==> config.mk <==
export PLATFORM = ihp-sg13g2
export DESIGN_NAME = bank_link_arbiter
export DESIGN_NICKNAME = d
export VERILOG_FILES = /design/src/rtl/bank_arb_pkg.sv /design/src/rtl/rr_picker.sv /design/src/rtl/bank_link_arbiter.sv
export SDC_FILE = /design/constraint.sdc
export NUM_CORES = 1
export LEC_CHECK = 0
export BUFFER_PORTS_ARGS = -buffer_cell sg13g2_buf_4
export CAP_MARGIN = 15
export CELL_PAD_IN_SITES_DETAIL_PLACEMENT = 0
export CELL_PAD_IN_SITES_GLOBAL_PLACEMENT = 1
export CORE_MARGIN = 20
export CORE_UTILIZATION = 25
export DETAILED_ROUTE_END_ITERATION = 12
export GPL_TIMING_DRIVEN = 0
export PLACE_DENSITY = 0.61
export SYNTH_ARGS = -nofsm -noshare
export SYNTH_HDL_FRONTEND = slang
export SYNTH_SLANG_ARGS = --single-unit
==> constraint.sdc <==
create_clock -name i_clk -period 1.6 [get_ports i_clk]
set_input_delay 0.24 -clock i_clk [delete_from_list [all_inputs] [get_ports i_clk]]
set_output_delay 0.24 -clock i_clk [all_outputs]
set_load 0.1 [all_outputs]
==> src/rtl/bank_arb_pkg.sv <==
// Shared types and constants for the bank link arbiter.
// Holds the FSM state encoding, field widths and a cost-slot helper.
package bank_arb_pkg;

    localparam int NUM_REQ_DEF = 4;
    localparam int COST_W      = 3;
    localparam int CNT_W       = 8;
    localparam int GID_W       = 2;

    typedef enum logic [1:0] {
        S_IDLE  = 2'd0,
        S_ISSUE = 2'd1,
        S_WAIT  = 2'd2,
        S_RESP  = 2'd3
    } state_t;

    function automatic logic [COST_W-1:0] cost_slot(
        input logic [NUM_REQ_DEF*COST_W-1:0] costs,
        input logic [GID_W-1:0]              idx
    );
        return costs[idx*COST_W +: COST_W];
    endfunction

endpackage

==> src/rtl/rr_picker.sv <==
// Combinational 4-way round-robin picker: the search starts at (i_last+1) mod 4
// and returns the first active requester found.
module rr_picker (
    input  logic [3:0] i_req,
    input  logic [1:0] i_last,
    output logic       o_valid,
    output logic [1:0] o_idx
);

    logic [1:0] w_cand;

    // Walk from the farthest offset to the nearest so the nearest hit overwrites.
    always_comb begin
        o_valid = 1'b0;
        o_idx   = 2'd0;
        w_cand  = 2'd0;
        for (int k = 4; k >= 1; k--) begin
            w_cand = i_last + 2'(k);
            if (i_req[w_cand]) begin
                o_valid = 1'b1;
                o_idx   = w_cand;
            end
        end
    end

endmodule

==> src/rtl/bank_link_arbiter.sv <==
// Arbitrates four vending-machine requesters onto one bank link with timeout and abort.
// Define BANK_ARB_STATS_EN to build the saturating approved/failed counters.
module bank_link_arbiter
    import bank_arb_pkg::*;
#(
    parameter int NUM_REQ     = NUM_REQ_DEF,
    parameter int TIMEOUT_CYC = 5
) (
    input  logic                      i_clk,
    input  logic                      i_rst_n,
    input  logic [NUM_REQ-1:0]        i_req,
    input  logic [NUM_REQ*COST_W-1:0] i_req_cost,
    output logic [NUM_REQ-1:0]        o_done,
    output logic [NUM_REQ-1:0]        o_ok,
    output logic                      o_bank_req,
    output logic [COST_W-1:0]         o_bank_amt,
    input  logic                      i_bank_ack,
    input  logic                      i_bank_ok,
    output logic                      o_busy,
    output logic [GID_W-1:0]          o_grant_id,
    output logic [CNT_W-1:0]          o_approved_cnt,
    output logic [CNT_W-1:0]          o_failed_cnt
);

    localparam int TMR_W = $clog2(TIMEOUT_CYC) + 1;

    state_t              r_state;
    state_t              w_next;
    logic [GID_W-1:0]    r_grant;
    logic [GID_W-1:0]    r_last;
    logic [COST_W-1:0]   r_cost;
    logic [TMR_W-1:0]    r_timer;
    logic                r_result;
    logic [NUM_REQ-1:0]  r_done;
    logic [NUM_REQ-1:0]  r_ok;

    logic                w_pick_valid;
    logic [GID_W-1:0]    w_pick_idx;
    logic                w_held;
    logic                w_timeout;
    logic [NUM_REQ-1:0]  w_grant_oh;

    rr_picker u_picker (
        .i_req   (i_req),
        .i_last  (r_last),
        .o_valid (w_pick_valid),
        .o_idx   (w_pick_idx)
    );

    assign w_held    = i_req[r_grant];
    assign w_timeout = (r_timer == TMR_W'(TIMEOUT_CYC - 1));

    always_comb begin
        w_grant_oh          = '0;
        w_grant_oh[r_grant] = 1'b1;
    end

    always_ff @(posedge i_clk or negedge i_rst_n) begin
        if (!i_rst_n) r_state <= S_IDLE;
        else          r_state <= w_next;
    end

    // A dropped request (card removed) aborts before any bank result is considered.
    always_comb begin
        w_next = r_state;
        case (r_state)
            S_IDLE:  if (w_pick_valid) w_next = S_ISSUE;
            S_ISSUE: begin
                if (!w_held)              w_next = S_IDLE;
                else if (r_cost == '0)    w_next = S_RESP;
                else                      w_next = S_WAIT;
            end
            S_WAIT: begin
                if (!w_held)                      w_next = S_IDLE;
                else if (i_bank_ack || w_timeout) w_next = S_RESP;
            end
            S_RESP:  w_next = S_IDLE;
            default: w_next = S_IDLE;
        endcase
    end

    always_ff @(posedge i_clk or negedge i_rst_n) begin
        if (!i_rst_n) begin
            r_grant  <= '0;
            r_last   <= GID_W'(NUM_REQ - 1);
            r_cost   <= '0;
            r_timer  <= '0;
            r_result <= 1'b0;
            r_done   <= '0;
            r_ok     <= '0;
        end else begin
            r_done <= '0;
            r_ok   <= '0;
            case (r_state)
                S_IDLE: begin
                    if (w_pick_valid) begin
                        r_grant <= w_pick_idx;
                        r_cost  <= cost_slot(i_req_cost, w_pick_idx);
                    end
                end
                S_ISSUE: begin
                    r_timer  <= '0;
                    r_result <= 1'b0;
                end
                S_WAIT: begin
                    r_timer <= r_timer + 1'b1;
                    if (i_bank_ack) r_result <= i_bank_ok;
                end
                S_RESP: begin
                    r_done <= w_grant_oh;
                    r_ok   <= r_result ? w_grant_oh : '0;
                    r_last <= r_grant;
                end
                default: ;
            endcase
        end
    end

    assign o_done     = r_done;
    assign o_ok       = r_ok;
    assign o_bank_req = ((r_state == S_ISSUE) && (r_cost != '0)) || (r_state == S_WAIT);
    assign o_bank_amt = o_bank_req ? r_cost : '0;
    assign o_busy     = (r_state != S_IDLE);
    assign o_grant_id = (r_state == S_IDLE) ? '0 : r_grant;

`ifdef BANK_ARB_STATS_EN
    logic [CNT_W-1:0] r_approved;
    logic [CNT_W-1:0] r_failed;

    always_ff @(posedge i_clk or negedge i_rst_n) begin
        if (!i_rst_n) begin
            r_approved <= '0;
            r_failed   <= '0;
        end else if (r_state == S_RESP) begin
            if (r_result) begin
                if (r_approved != '1) r_approved <= r_approved + 1'b1;
            end else begin
                if (r_failed != '1) r_failed <= r_failed + 1'b1;
            end
        end
    end

    assign o_approved_cnt = r_approved;
    assign o_failed_cnt   = r_failed;
`else
    assign o_approved_cnt = '0;
    assign o_failed_cnt   = '0;
`endif

endmodule

==> Word-level counts from Yosys, hierarchy flattened <==
Cells that the tools add are included.
{ "totals": {"ff_bits": 22, "input_bits": 20, "output_inout_bits": 31, "word_cells": 73} }
{ "classes": {"n_addsub": 4, "multipliers": 1, "magnitude_cmp": 6, "n_eq_ne": 7, "shifts": 1, "n_mux": 34, "n_reduce_logical": 12} }
{ "ops": {"columns": ["op", "n"], "rows": [
  ["2-bit 2-to-1 mux", 9],
  ["2-bit by 3-bit < comparator with 1-bit output (second input constant)", 5],
  ["1-bit 2-to-1 mux", 12],
  ["4-bit 2-to-1 mux", 3],
  ["12-bit by 5-bit indexed part select with 3-bit output", 1],
  ["1-bit binary-select mux with 2-bit select", 5],
  ["2-bit case mux with 4 select lines", 1],
  ["4-bit case mux with 2 select lines", 1],
  ["2-bit AND reduction", 3],
  ["2-bit adder (second input constant)", 2],
  ["4-bit by 1-bit adder with 4-bit output (second input constant)", 1],
  ["2-bit equality test (second input constant)", 2],
  ["4-bit by 3-bit equality test with 1-bit output (second input constant)", 1],
  ["2-bit by 2-bit multiplier with 4-bit output (second input constant)", 1],
  ["2-bit nonzero test", 2],
  ["3-bit zero test", 1],
  ["3-bit 2-to-1 mux", 1],
  ["3-bit != test (second input constant)", 1],
  ["3-bit nonzero test", 1],
  ["2-bit by 1-bit adder with 2-bit output (second input constant)", 1],
  ["1-bit demux with 2-bit select", 1],
  ["2-bit by 1-bit equality test with 1-bit output (second input constant)", 1],
  ["2-bit by 1-bit greater-or-equal comparator with 1-bit output (second input constant)", 1],
  ["1-bit logical AND", 2],
  ["other kinds (5)", 6]
]} }

==> Logic depth before layout (Yosys ltp) <==
Gate-level depths: netlist of run 1.
{ "logic_depth": {"word_depth": 8, "mapped_depth": 7, "depth_no_buf": 6} }

==> By module <==
From an unflattened synthesis of run 1, not the netlist that was laid out.
{ "hier_totals": {"cells_unflattened": 134, "hier_area_um2": 2248.0} }
{ "modules_own_cells": {"columns": ["mod", "instances", "cells_each", "area_per_inst_um2", "seq_area_each_um2"], "rows": [
  ["bank_link_arbiter", 1, 119, 2106.5, 1077.8],
  ["rr_picker", 1, 15, 141.5, 0.0]
]} }

==> Least setup slack after synthesis of run 1 <==
Ideal clock, no wire load.
{ "synth_timing": {"path_type": "reg2out", "from": "register r_state[1]", "to": "output o_bank_req", "arrival_time_ns": 1.188, "t_required_ns": 1.360, "setup_slack_ns": 0.172, "stages_incl_launch_ff": 5, "path_buffers": 1, "cell_sequence": "dfrbpq_1 buf_1 inv_1 nand2_1 o21ai_1"} }
{ "synth_via": {"elab_chain_cells": 3, "elab_cells_between_ends": 4, "classes_between": "eq/ne: 2; reduce/logical: 2"} }
{ "synth_rtl": {"columns": ["element", "line_no", "text"], "rows": [
  ["from (decl)", "bank_link_arbiter.sv:27", "state_t r_state;"],
  ["from (signal assigned)", "bank_link_arbiter.sv:60", "else r_state <= w_next;"],
  ["2-bit by 1-bit equality test with 1-bit output", "bank_link_arbiter.sv:121", "assign o_bank_req = ((r_state == S_ISSUE) && (r_cost != '0)) || (r_state == S_WAIT);"],
  ["1-bit logical AND", "bank_link_arbiter.sv:121", null],
  ["1-bit logical OR *", "bank_link_arbiter.sv:121", null],
  ["to (decl)", "bank_link_arbiter.sv:15", "output logic o_bank_req,"]
]} }
Mark *: on every way between the ends. The rest lies on a longest branch, timed or not.

==> Worst setup path after layout of run 1 <==
{ "layout_timing": {"from": "register r_state[0]", "to": "output o_bank_amt[0]"} }
{ "layout_via": {"elab_chain_cells": 4, "elab_cells_between_ends": 5, "classes_between": "eq/ne: 2; mux: 1; reduce/logical: 2"} }
{ "layout_rtl": {"columns": ["element", "line_no", "text"], "rows": [
  ["2-bit by 1-bit equality test with 1-bit output", "bank_link_arbiter.sv:121", null],
  ["1-bit logical AND", "bank_link_arbiter.sv:121", null],
  ["1-bit logical OR *", "bank_link_arbiter.sv:121", null],
  ["3-bit 2-to-1 mux *", "bank_link_arbiter.sv:122", "assign o_bank_amt = o_bank_req ? r_cost : '0;"],
  ["to (decl)", "bank_link_arbiter.sv:16", "output logic [COST_W-1:0] o_bank_amt,"]
]} }
Marked as above.

==> results.ini, run 1 <==
[worst_setup_path]
worstSetupEndpointType = primary output
critPathMaxStageDelay_ps = 190
crit_arrival_ps = 1180
critPathLaunch = r_state[0]
cp_slowest_cell = dfrbpq_1
path_cells = buf_1 > buf_1 > inv_2 > nand2_1 > nand2_1 > and2_1 > buf_4
cp_data_required_time_ps = 1360
critPathMaxFanout = 8
criticalPathCategory = register to primary output
r2r-end = r_cost[1]
reg2reg_depth = 7
reg2reg_from = r_last[0]
startpoint_type = register
rrSetupSlack_ps = 510

[placement]
hpwl_um = 3860
place_congestion = 0.526
pre_cts_slack_ps = 310
portBuffers = 34
placed_area_sq_um = 2880

[clock_tree]
clkLatencyLatePin_ps = 190
htree_levels = 2
cts_setup_buffers = 0
cts_sinks = 22
cts_made_buffers = 5
cts-root-buf = buf_4
clk_pin_slew_ps = 40
cts_buffer_depth = 2
cts_tree = built

[outcome]
status = finished, final reports clean

[routing]
wl_metal2_um = 2280
drc = 0
ant_nets = 0
drtPass1Iterations = 4
wl_metal3_um = 2450
metal4RoutedLength_um = 17
dr_total_vias = 1075
drt_iter0_markers = 40
via_per_inst = 5.09
wire_per_inst_um = 22.5
routed_wl_um = 4740

[min_path]
hold_depth = 3
hold_path_class = input pin to register
min_from = i_bank_ok
hold_end = r_result

[global_routing]
antenna_found_initial = 0
track_usage_pct = 3.90
grt_pass1_wl_um = 7570
grt_overflow = 0
grt_max_degree = 9
grt_pass1_vias = 1270

[pwr]
pwr-share-comb_pct = 47.8
switching_share_pct = 39.8
intPower_mw = 1.43
p_leak_nw = 360
p_total_mw = 2.38
switching_power_mw = 0.948
p_seq_share_pct = 42.1
power_density_nw_per_um2 = 803
clkPwrFrac_pct = 10.1
ir_drop_mv = 5.97

[floorplanning]
fp.dieW_um = 134
start_util_pct = 26.1
num_rows = 24
die_h_um = 134
n_tap_cell = 0
io-pin-count = 51
dieArea_sq_um = 18100
core_sq_um = 8530

[timing]
slew_violations = 0
setup_viol = 0
tns_ps = 0
rsz0062_at_grt = no
slew_headroom_pct = 90.5
timing.fmax_ghz = 0.703
worstMarginPinSlew_ps = 238
fin_crit_sh_pct = 88.9
final-hold-violation-count = 0
fin_crit_ps = 1420
skew_ps = 4.47
setup_ws_ps = 178
drv_fanout = 0

[run]
drv_cap = 0

[cells_and_area]
drive_gt1_share_pct = 21.8
diodes = 0
design_area_sq_um = 2970
syn_to_final_growth_pct = 33.1
num-nets-final = 231

[synth]
ys_ff_latch = 22
syn_avg_cell_area_sq_um = 15.1
ys_types = 26
ys_warn_count = 1
synth_area_sq_um = 2230
ys_seq_area_share_pct = 48.4
syn_inst = 148

-- power by group through the flow --
stage               registers [mW]  clock network, mW  logic, mW
global route                  1.01              0.272       1.23
CTS                           1.00              0.248       1.15
finish                        1.00              0.241       1.14
global placement              1.01                  0       1.13
floorplan                     1.04                  0      0.821
detailed placement            1.01                  0       1.15
-- cells in the mapped netlist (all sizes together) --
| cell type | instances | area [sq um] |
|---|---|---|
| and2 | 7 | 63.5 |
| nand2 | 20 | 145 |
| a21oi | 3 | 27.2 |
| mux2 | 6 | 109 |
| dfrbpq | 22 | 1080 |
| mux4 | 1 | 38.1 |
| or2 | 2 | 20.0 |
| nor2b | 4 | 39.9 |
| buf | 22 | 169 |
| nand4 | 1 | 10.9 |
| o21ai | 12 | 109 |
| tielo | 1 | 7.26 |
| a21o | 1 | 12.7 |
| a22oi | 4 | 43.4 |
| a221oi | 2 | 29.0 |
| nand2b | 8 | 78.0 |
| nand3 | 6 | 54.4 |
| inv | 6 | 32.7 |
| nor3 | 7 | 63.5 |
| nor2 | 13 | 98.0 |
-- placed cells by master, fill, tap and decap left out --
cell type,instances
a21o_1,1
a21oi_1,3
a221oi_1,2
a22oi_1,4
and2_1,7
buf_1,27
buf_2,1
buf_4,40
dfrbpq_1,22
inv_1,7
inv_2,1
mux2_1,6
mux4_1,1
nand2_1,20
nand2b_1,7
nand2b_2,1
nand3_1,6
nand4_1,1
nor2_1,12
nor2_2,1
nor2b_1,3
nor2b_2,1
nor3_1,7
o21ai_1,12
or2_1,1
or2_2,1
tielo,16
-- worst max-delay path: cells and delay by family, from the launching register on --
kind / cells / cell delay (ps)
buffers and inverters: 4 / 520
flip-flops: 1 / 190
AND/OR/NAND/NOR: 3 / 270
-- how the worst max path moves through the flow --
stage | to | cells after the start | slack (ps)
global route | o_bank_amt[0] | 7 | 60
finish | o_bank_amt[0] | 7 | 180
global placement | o_bank_amt[0] | 6 | 360
floorplan | o_bank_req | 4 | 170
CTS | o_bank_amt[0] | 7 | 90
detailed placement | o_bank_amt[0] | 7 | 310
-- routing by layer --
metal   global-route usage (%)  up-vias  part of all wire, %
Metal4                       0        0                 0.36
Metal2                    8.36      466                   48
Metal5                       0        -                    0
Metal3                    7.30        6                   52
Metal1                       -      603                    -
-- kinds of logic (layout without fill, tap and decap cells) --
group	Yosys count	count (layout)	share of synthesized area (%)
and+or+nand+nor	68	68	25.7
buffers and inverters	28	76	9.04
muxes	7	7	6.60
other	1	16	0.326
AOI/OAI and AO/OA	22	22	9.93
DFF	22	22	48.4
-- registers in the layout (all words and copies together) (netlist names) --
signal    cells
r_cost        3
r_result      1
r_timer       4
r_last        2
o_ok          4
r_state       2
r_grant       2
o_done        4
-- per-stage QoR --
stage / utilization, % / hold slack, ps / std cells
CTS: 34.7 / 259 / 211
detailed placement: 33.8 / 288 / 204
floorplan: - / 269 / 163
global placement: 33.2 / 286 / 197
finish: 34.8 / 268 / 211
global route: 34.8 / 257 / 211
-- cell type report --
class                      instances  area (sq um)
fill                             574          5570
sequential                        22          1080
multi-input combinational         97           942
timing repair buffer              41           544
buffer                            22           169
tie                               16           116
clock buffer                       5          72.6
inverter                           6          34.5
clock inverter                     2          10.9
-- timing repair --
| action | 4_1_cts | 5_1_grt |
|---|---|---|
| endpoints found under the setup margin | 0 | 3 |
| hold buffers | 0 | 0 |
| resized for setup | 0 | 1 |
Note: power is estimated with default switching activity, not from simulation.
==> run 2, diff against run 1 <==
--- a/config.mk
+++ b/config.mk
@@ -9,11 +9,12 @@
 export CAP_MARGIN = 15
 export CELL_PAD_IN_SITES_DETAIL_PLACEMENT = 0
 export CELL_PAD_IN_SITES_GLOBAL_PLACEMENT = 1
-export CORE_MARGIN = 20
+export CORE_MARGIN = 22
 export CORE_UTILIZATION = 25
 export DETAILED_ROUTE_END_ITERATION = 12
 export GPL_TIMING_DRIVEN = 0
-export PLACE_DENSITY = 0.61
+export PLACE_DENSITY = 0.53
 export SYNTH_ARGS = -nofsm -noshare
 export SYNTH_HDL_FRONTEND = slang
 export SYNTH_SLANG_ARGS = --single-unit
+export TNS_END_PERCENT = 10
==> run 2 against run 1 <==
Clock skew about the same; worst hold slack improved by 12 ps; wire length up 11%; critical path type unchanged; critical endpoint unchanged; highest routed layer unchanged.
==> results.ini, run 2 (synthesis results as in run 1) <==
[global_routing]
grt_max_degree = 9
grt_overflow = 0
antenna_found_initial = 0
grt_pass1_vias = 1195
track_usage_pct = 3.86
grt_pass1_wl_um = 8110

[routing]
wl_metal3_um = 2410
ant_nets = 0
drtPass1Iterations = 4
drt_iter0_markers = 13
metal4RoutedLength_um = 14
drc = 0
via_per_inst = 5.15
wire_per_inst_um = 24.7
routed_wl_um = 5250
wl_metal2_um = 2820
dr_total_vias = 1091

[worst_setup_path]
rrSetupSlack_ps = 500
startpoint_type = register
reg2reg_depth = 7
critPathMaxFanout = 8
reg2reg_from = r_last[0]
worstSetupEndpointType = primary output
r2r-end = r_cost[0]
critPathLaunch = r_state[0]
crit_arrival_ps = 1200
cp_data_required_time_ps = 1360
endpoint = o_bank_amt[0]
criticalPathCategory = register to primary output

[cells_and_area]
multi_input_area_sq_um = 942
num-fill-cells = 575
mostFrequentLayoutCells = buf_4 (40), buf_1 (28), dfrbpq_1 (22)
drive_gt1_share_pct = 21.7
regArea_sq_um = 1080
diodes = 0
syn_to_final_growth_pct = 33.5
final_common_cell = buf_4
num-nets-final = 232

[clock_tree]
htree_levels = 2
clk_pin_slew_ps = 40
post_cts_resized = 0
cts_tree = built
cts_buffer_depth = 2
cts_setup_buffers = 0
clkLatencyLatePin_ps = 190
cts_made_buffers = 5
ctsHoldBuffers = 0
cts-root-buf = buf_4
cts_sinks = 22

[timing]
worstMarginPinSlew_ps = 237
timing.fmax_ghz = 0.693
skew_ps = 3.97
drv_fanout = 0
setup_ws_ps = 157
rsz0062_at_grt = no
final-hold-violation-count = 0
slew_headroom_pct = 90.6
fin_crit_ps = 1440
slew_violations = 0
fin_crit_sh_pct = 90.2
tns_ps = 0
setup_viol = 0

[placement]
portBuffers = 34
hpwl_um = 4370
place_congestion = 0.575
pre_cts_slack_ps = 305

[floorplanning]
dieArea_sq_um = 19200
die_h_um = 138
io-pin-count = 51
n_tap_cell = 0
fp.dieW_um = 138
core_sq_um = 8530
start_util_pct = 26.1
num_rows = 24

[outcome]
status = finished, final reports clean

[pwr]
power_density_nw_per_um2 = 805
ir_drop_mv = 3.57
p_leak_nw = 360

[min_path]
hold_path_class = input pin to register

[run]
drv_cap = 0

==> run 2: changes by cell type in the layout (fill, tap and decap cells not counted) <==
| cell | previous run | this run |
|---|---|---|
| buf_1 | 27 | 28 |
==> run 2: layout make-up <==
cell class                 instances  share of cell area (%)
sequential                        22                    36.2
multi-input combinational         97                    31.7
timing repair buffer              42                    18.5
buffer                            22                    5.67
tie                               16                    3.90
clock buffer                       5                    2.44
inverter                           6                    1.16
clock inverter                     2                   0.366
==> run 2: critical path, stage by stage, from the launching register on <==
cell and delay (ps):
dfrbpq_1 200, buf_1 100, buf_1 180, inv_2 100, nand2_1 70, nand2_1 110
and2_1 110, buf_4 140
==> run 2: report_power, final <==
part / switching [mW] / internal, mW
Combinational: 0.783 / 0.367
Clock: 0.122 / 0.119
Sequential: 0.0548 / 0.948
Total: 0.960 / 1.43
==> run 2: how the worst min path moves through the flow <==
stage          startpoint        end  slack (ps)  cells past startpoint
2_1_floorplan   r_cost[0]  r_cost[0]         270                      2
3_3_place_gp    r_cost[2]  r_cost[2]         290                      2
3_5_place_dp    r_cost[0]  r_cost[0]         290                      2
4_1_cts         i_bank_ok   r_result         280                      3
5_1_grt         i_bank_ok   r_result         290                      3
6_report        i_bank_ok   r_result         280                      3
==> run 2: metrics by stage <==
step	hold slack, ps	cell area (sq um)	power (mW)	utilization, %	cells
final	280	2970	2.39	34.8	212
after global routing	294	2970	2.52	34.8	212
after CTS	276	2970	2.41	34.8	212
after detailed placement	288	2890	2.17	33.8	205
after global placement	287	2830	2.13	33.2	197
after floorplan	269	2340	1.86	-	163
==> run 2: layer usage <==
layer	part of all wire (%)	GRT usage, %
Metal2	54	9.52
Metal3	46	6.30
Metal4	0.27	0
Metal5	0	0
==> run 3, diff against run 2 <==
--- a/config.mk
+++ b/config.mk
@@ -5,6 +5,7 @@
 export SDC_FILE = /design/constraint.sdc
 export NUM_CORES = 1
 export LEC_CHECK = 0
+export ABC_AREA = 1
 export BUFFER_PORTS_ARGS = -buffer_cell sg13g2_buf_4
 export CAP_MARGIN = 15
 export CELL_PAD_IN_SITES_DETAIL_PLACEMENT = 0
==> run 3 against run 2 <==
Clock-buffer cell count unchanged; non-clock buffer count down 6; register-to-register slack worse by 340 ps; clock skew up 3.1 ps; first-iteration DRC count rose to 3.1 times the previous value; final area up 7.0%; final cell count up 17%; die area up 6.5%; critical endpoint is now o_bank_req; synthesized area up 9.6%; largest cell class unchanged.
==> results.ini, run 3 <==
[timing]
slew_violations = 0
timing.fmax_ghz = 0.685
fin_crit_sh_pct = 91.2
drv_fanout = 0
tns_ps = 0
setup_viol = 0
rsz0062_at_grt = no
skew_ps = 7.06
fin_crit_ps = 1460
slew_headroom_pct = 88.2
worstMarginPinSlew_ps = 295
setup_ws_ps = 141
final-hold-violation-count = 0

[clock_tree]
clk_pin_slew_ps = 50
cts_buffer_depth = 2
ctsHoldBuffers = 0
cts-root-buf = buf_4
cts_tree = built
clkLatencyLatePin_ps = 190
cts_made_buffers = 5
cts_sinks = 22
htree_levels = 2

[global_routing]
grt_pass1_wl_um = 8100
grt_pass1_vias = 1297
grt_overflow = 0
grt_max_degree = 9
track_usage_pct = 3.68
antenna_found_initial = 0

[pwr]
p_leak_nw = 395
p_total_mw = 2.80
power_density_nw_per_um2 = 879
pwr-share-comb_pct = 54.4
intPower_mw = 1.55
switching_power_mw = 1.24
clkPwrFrac_pct = 8.8
switching_share_pct = 44.4
p_seq_share_pct = 36.9
ir_drop_mv = 7.03

[cells_and_area]
mostFrequentLayoutCells = buf_4 (39), inv_1 (27), nand2_1 (24)
num-nets-final = 267
drive_gt1_share_pct = 23.9
num-fill-cells = 647
diodes = 0
final_common_cell = buf_4
syn_to_final_growth_pct = 30.2

[floorplanning]
start_util_pct = 26.3
num_rows = 25
dieArea_sq_um = 20400
io-pin-count = 51
die_h_um = 143
core_sq_um = 9300
n_tap_cell = 0
fp.dieW_um = 143

[synth]
ys_ff_latch = 22
ys_warn_count = 1
synthTopCellsByCount = inv_1 (25), nand2_1 (24), dfrbpq_1 (22)
ys.flop_type = dfrbpq_1
synth.top_cell.area_share_pct = 44.1
ys_top_cells_by_area = dfrbpq_1 (44%), nand2_1 (7.1%), inv_1 (5.6%), nand3_1 (5.6%), nor2_1 (5.1%)
synth_most_common_cell = inv_1
syn_inst = 184
ys_seq_area_share_pct = 44.1
yosys.area.top_type = dfrbpq_1
syn_avg_cell_area_sq_um = 13.3
ys_types = 22
synth_area_sq_um = 2440

[routing]
routed_wl_um = 5220
ant_nets = 0
wire_per_inst_um = 21.1
dr_total_vias = 1152
drt_iter0_markers = 40
via_per_inst = 4.66
drc = 0
drtPass1Iterations = 3

[placement]
portBuffers = 34
hpwl_um = 4330
place_congestion = 0.501
pre_cts_slack_ps = 7.06

[outcome]
status = finished, final reports clean

[worst_setup_path]
critPathMaxStageDelay_ps = 240
worstSetupEndpointType = primary output
reg2reg_from = r_last[0]
critPathBufInv = 2
critPathMaxFanout = 7
path_cells = inv_1 > nor2_1 > nor2_1 > a21oi_1 > buf_4
r2r-end = r_cost[2]
startpoint_type = register
rrSetupSlack_ps = 160
critPathLaunch = r_state[1]
crit_arrival_ps = 1220
criticalPathCategory = register to primary output
crit_path_frequent_cell = nor2_1
reg2reg_depth = 14
endpoint = o_bank_req
cp_slowest_cell = nor2_1
cp_data_required_time_ps = 1360
critical_path.top_delay_family = simple AND/OR/NAND/NOR gates
crit_cells = 5

[run]
drv_cap = 0

[min_path]
hold_path_class = input pin to register

-- run 3: worst reg2reg max path, stage by stage, from the launching register on --
cell and delay (ps):
dfrbpq_1 220, buf_16 90, buf_2 150, xor2_1 150
nor2_2 60, nor2_2 50, nand2_2 60, nand2_1 40
nand2_1 120, nand2_2 120, nand2b_1 80, nand3_1 40
nand2_1 60, nand2_1 40, nand2_1 40
-- run 3: cell families after synthesis --
logic type | count (synthesis) | synth area share, %
DFF | 22 | 44.1
buffers and inverters | 44 | 13.2
and+or+nand+nor | 96 | 34.0
other | 1 | 0.297
xor gates and xnor gates | 2 | 1.19
AOI/OAI and AO/OA | 19 | 7.13
-- run 3: worst min path at each step --
stage,start,endpoint,cells past startpoint
CTS,i_bank_ok,r_result,3
finish,i_bank_ok,r_result,3
global route,i_bank_ok,r_result,3
global placement,r_result,o_ok[3],1
floorplan,r_grant[1],o_done[0],1
detailed placement,r_result,o_ok[3],1
-- run 3: timing repair --
| action | in CTS | in global routing |
|---|---|---|
| resized for setup | 1 | 0 |
| setup buffers | 0 | 2 |
| setup endpoints to repair | 1 | 3 |
-- run 3: power groups by stage --
stage,Sequential [mW],Combinational [mW],Clock [mW]
after global routing,1.05,1.67,0.271
after CTS,1.03,1.53,0.255
after detailed placement,1.04,1.52,0
final,1.03,1.52,0.245
after global placement,1.04,1.52,0
after floorplan,1.06,1.13,0
-- run 3: metal layers --
layer | vias to the layer above | GRT usage (%) | wire length (um) | part of all wire [%]
Metal1 | 685 | - | - | -
Metal5 | - | 0 | 0 | 0
Metal2 | 467 | 8.45 | 2750 | 53
Metal4 | 0 | 0 | 0 | 0
Metal3 | 0 | 6.50 | 2470 | 47
-- run 3: per-stage QoR --
stage	instances	hold slack [ps]	utilization [%]	area, sq um
floorplan	199	258	-	2550
global placement	233	266	32.7	3040
detailed placement	238	266	33.1	3080
CTS	245	215	34.0	3170
global route	247	220	34.2	3180
finish	247	226	34.2	3180
-- run 3: area by class of cell --
class	instances	area, sq um	share of cell area [%]
Buffer	17	161	5.08
Clock buffer	5	72.6	2.28
Clock inverter	2	10.9	0.342
Inverter	27	161	5.08
Multi-Input combinational cell	117	1030	32.5
Sequential cell	22	1080	33.9
Tie cell	16	116	3.65
Timing Repair Buffer	41	546	17.2
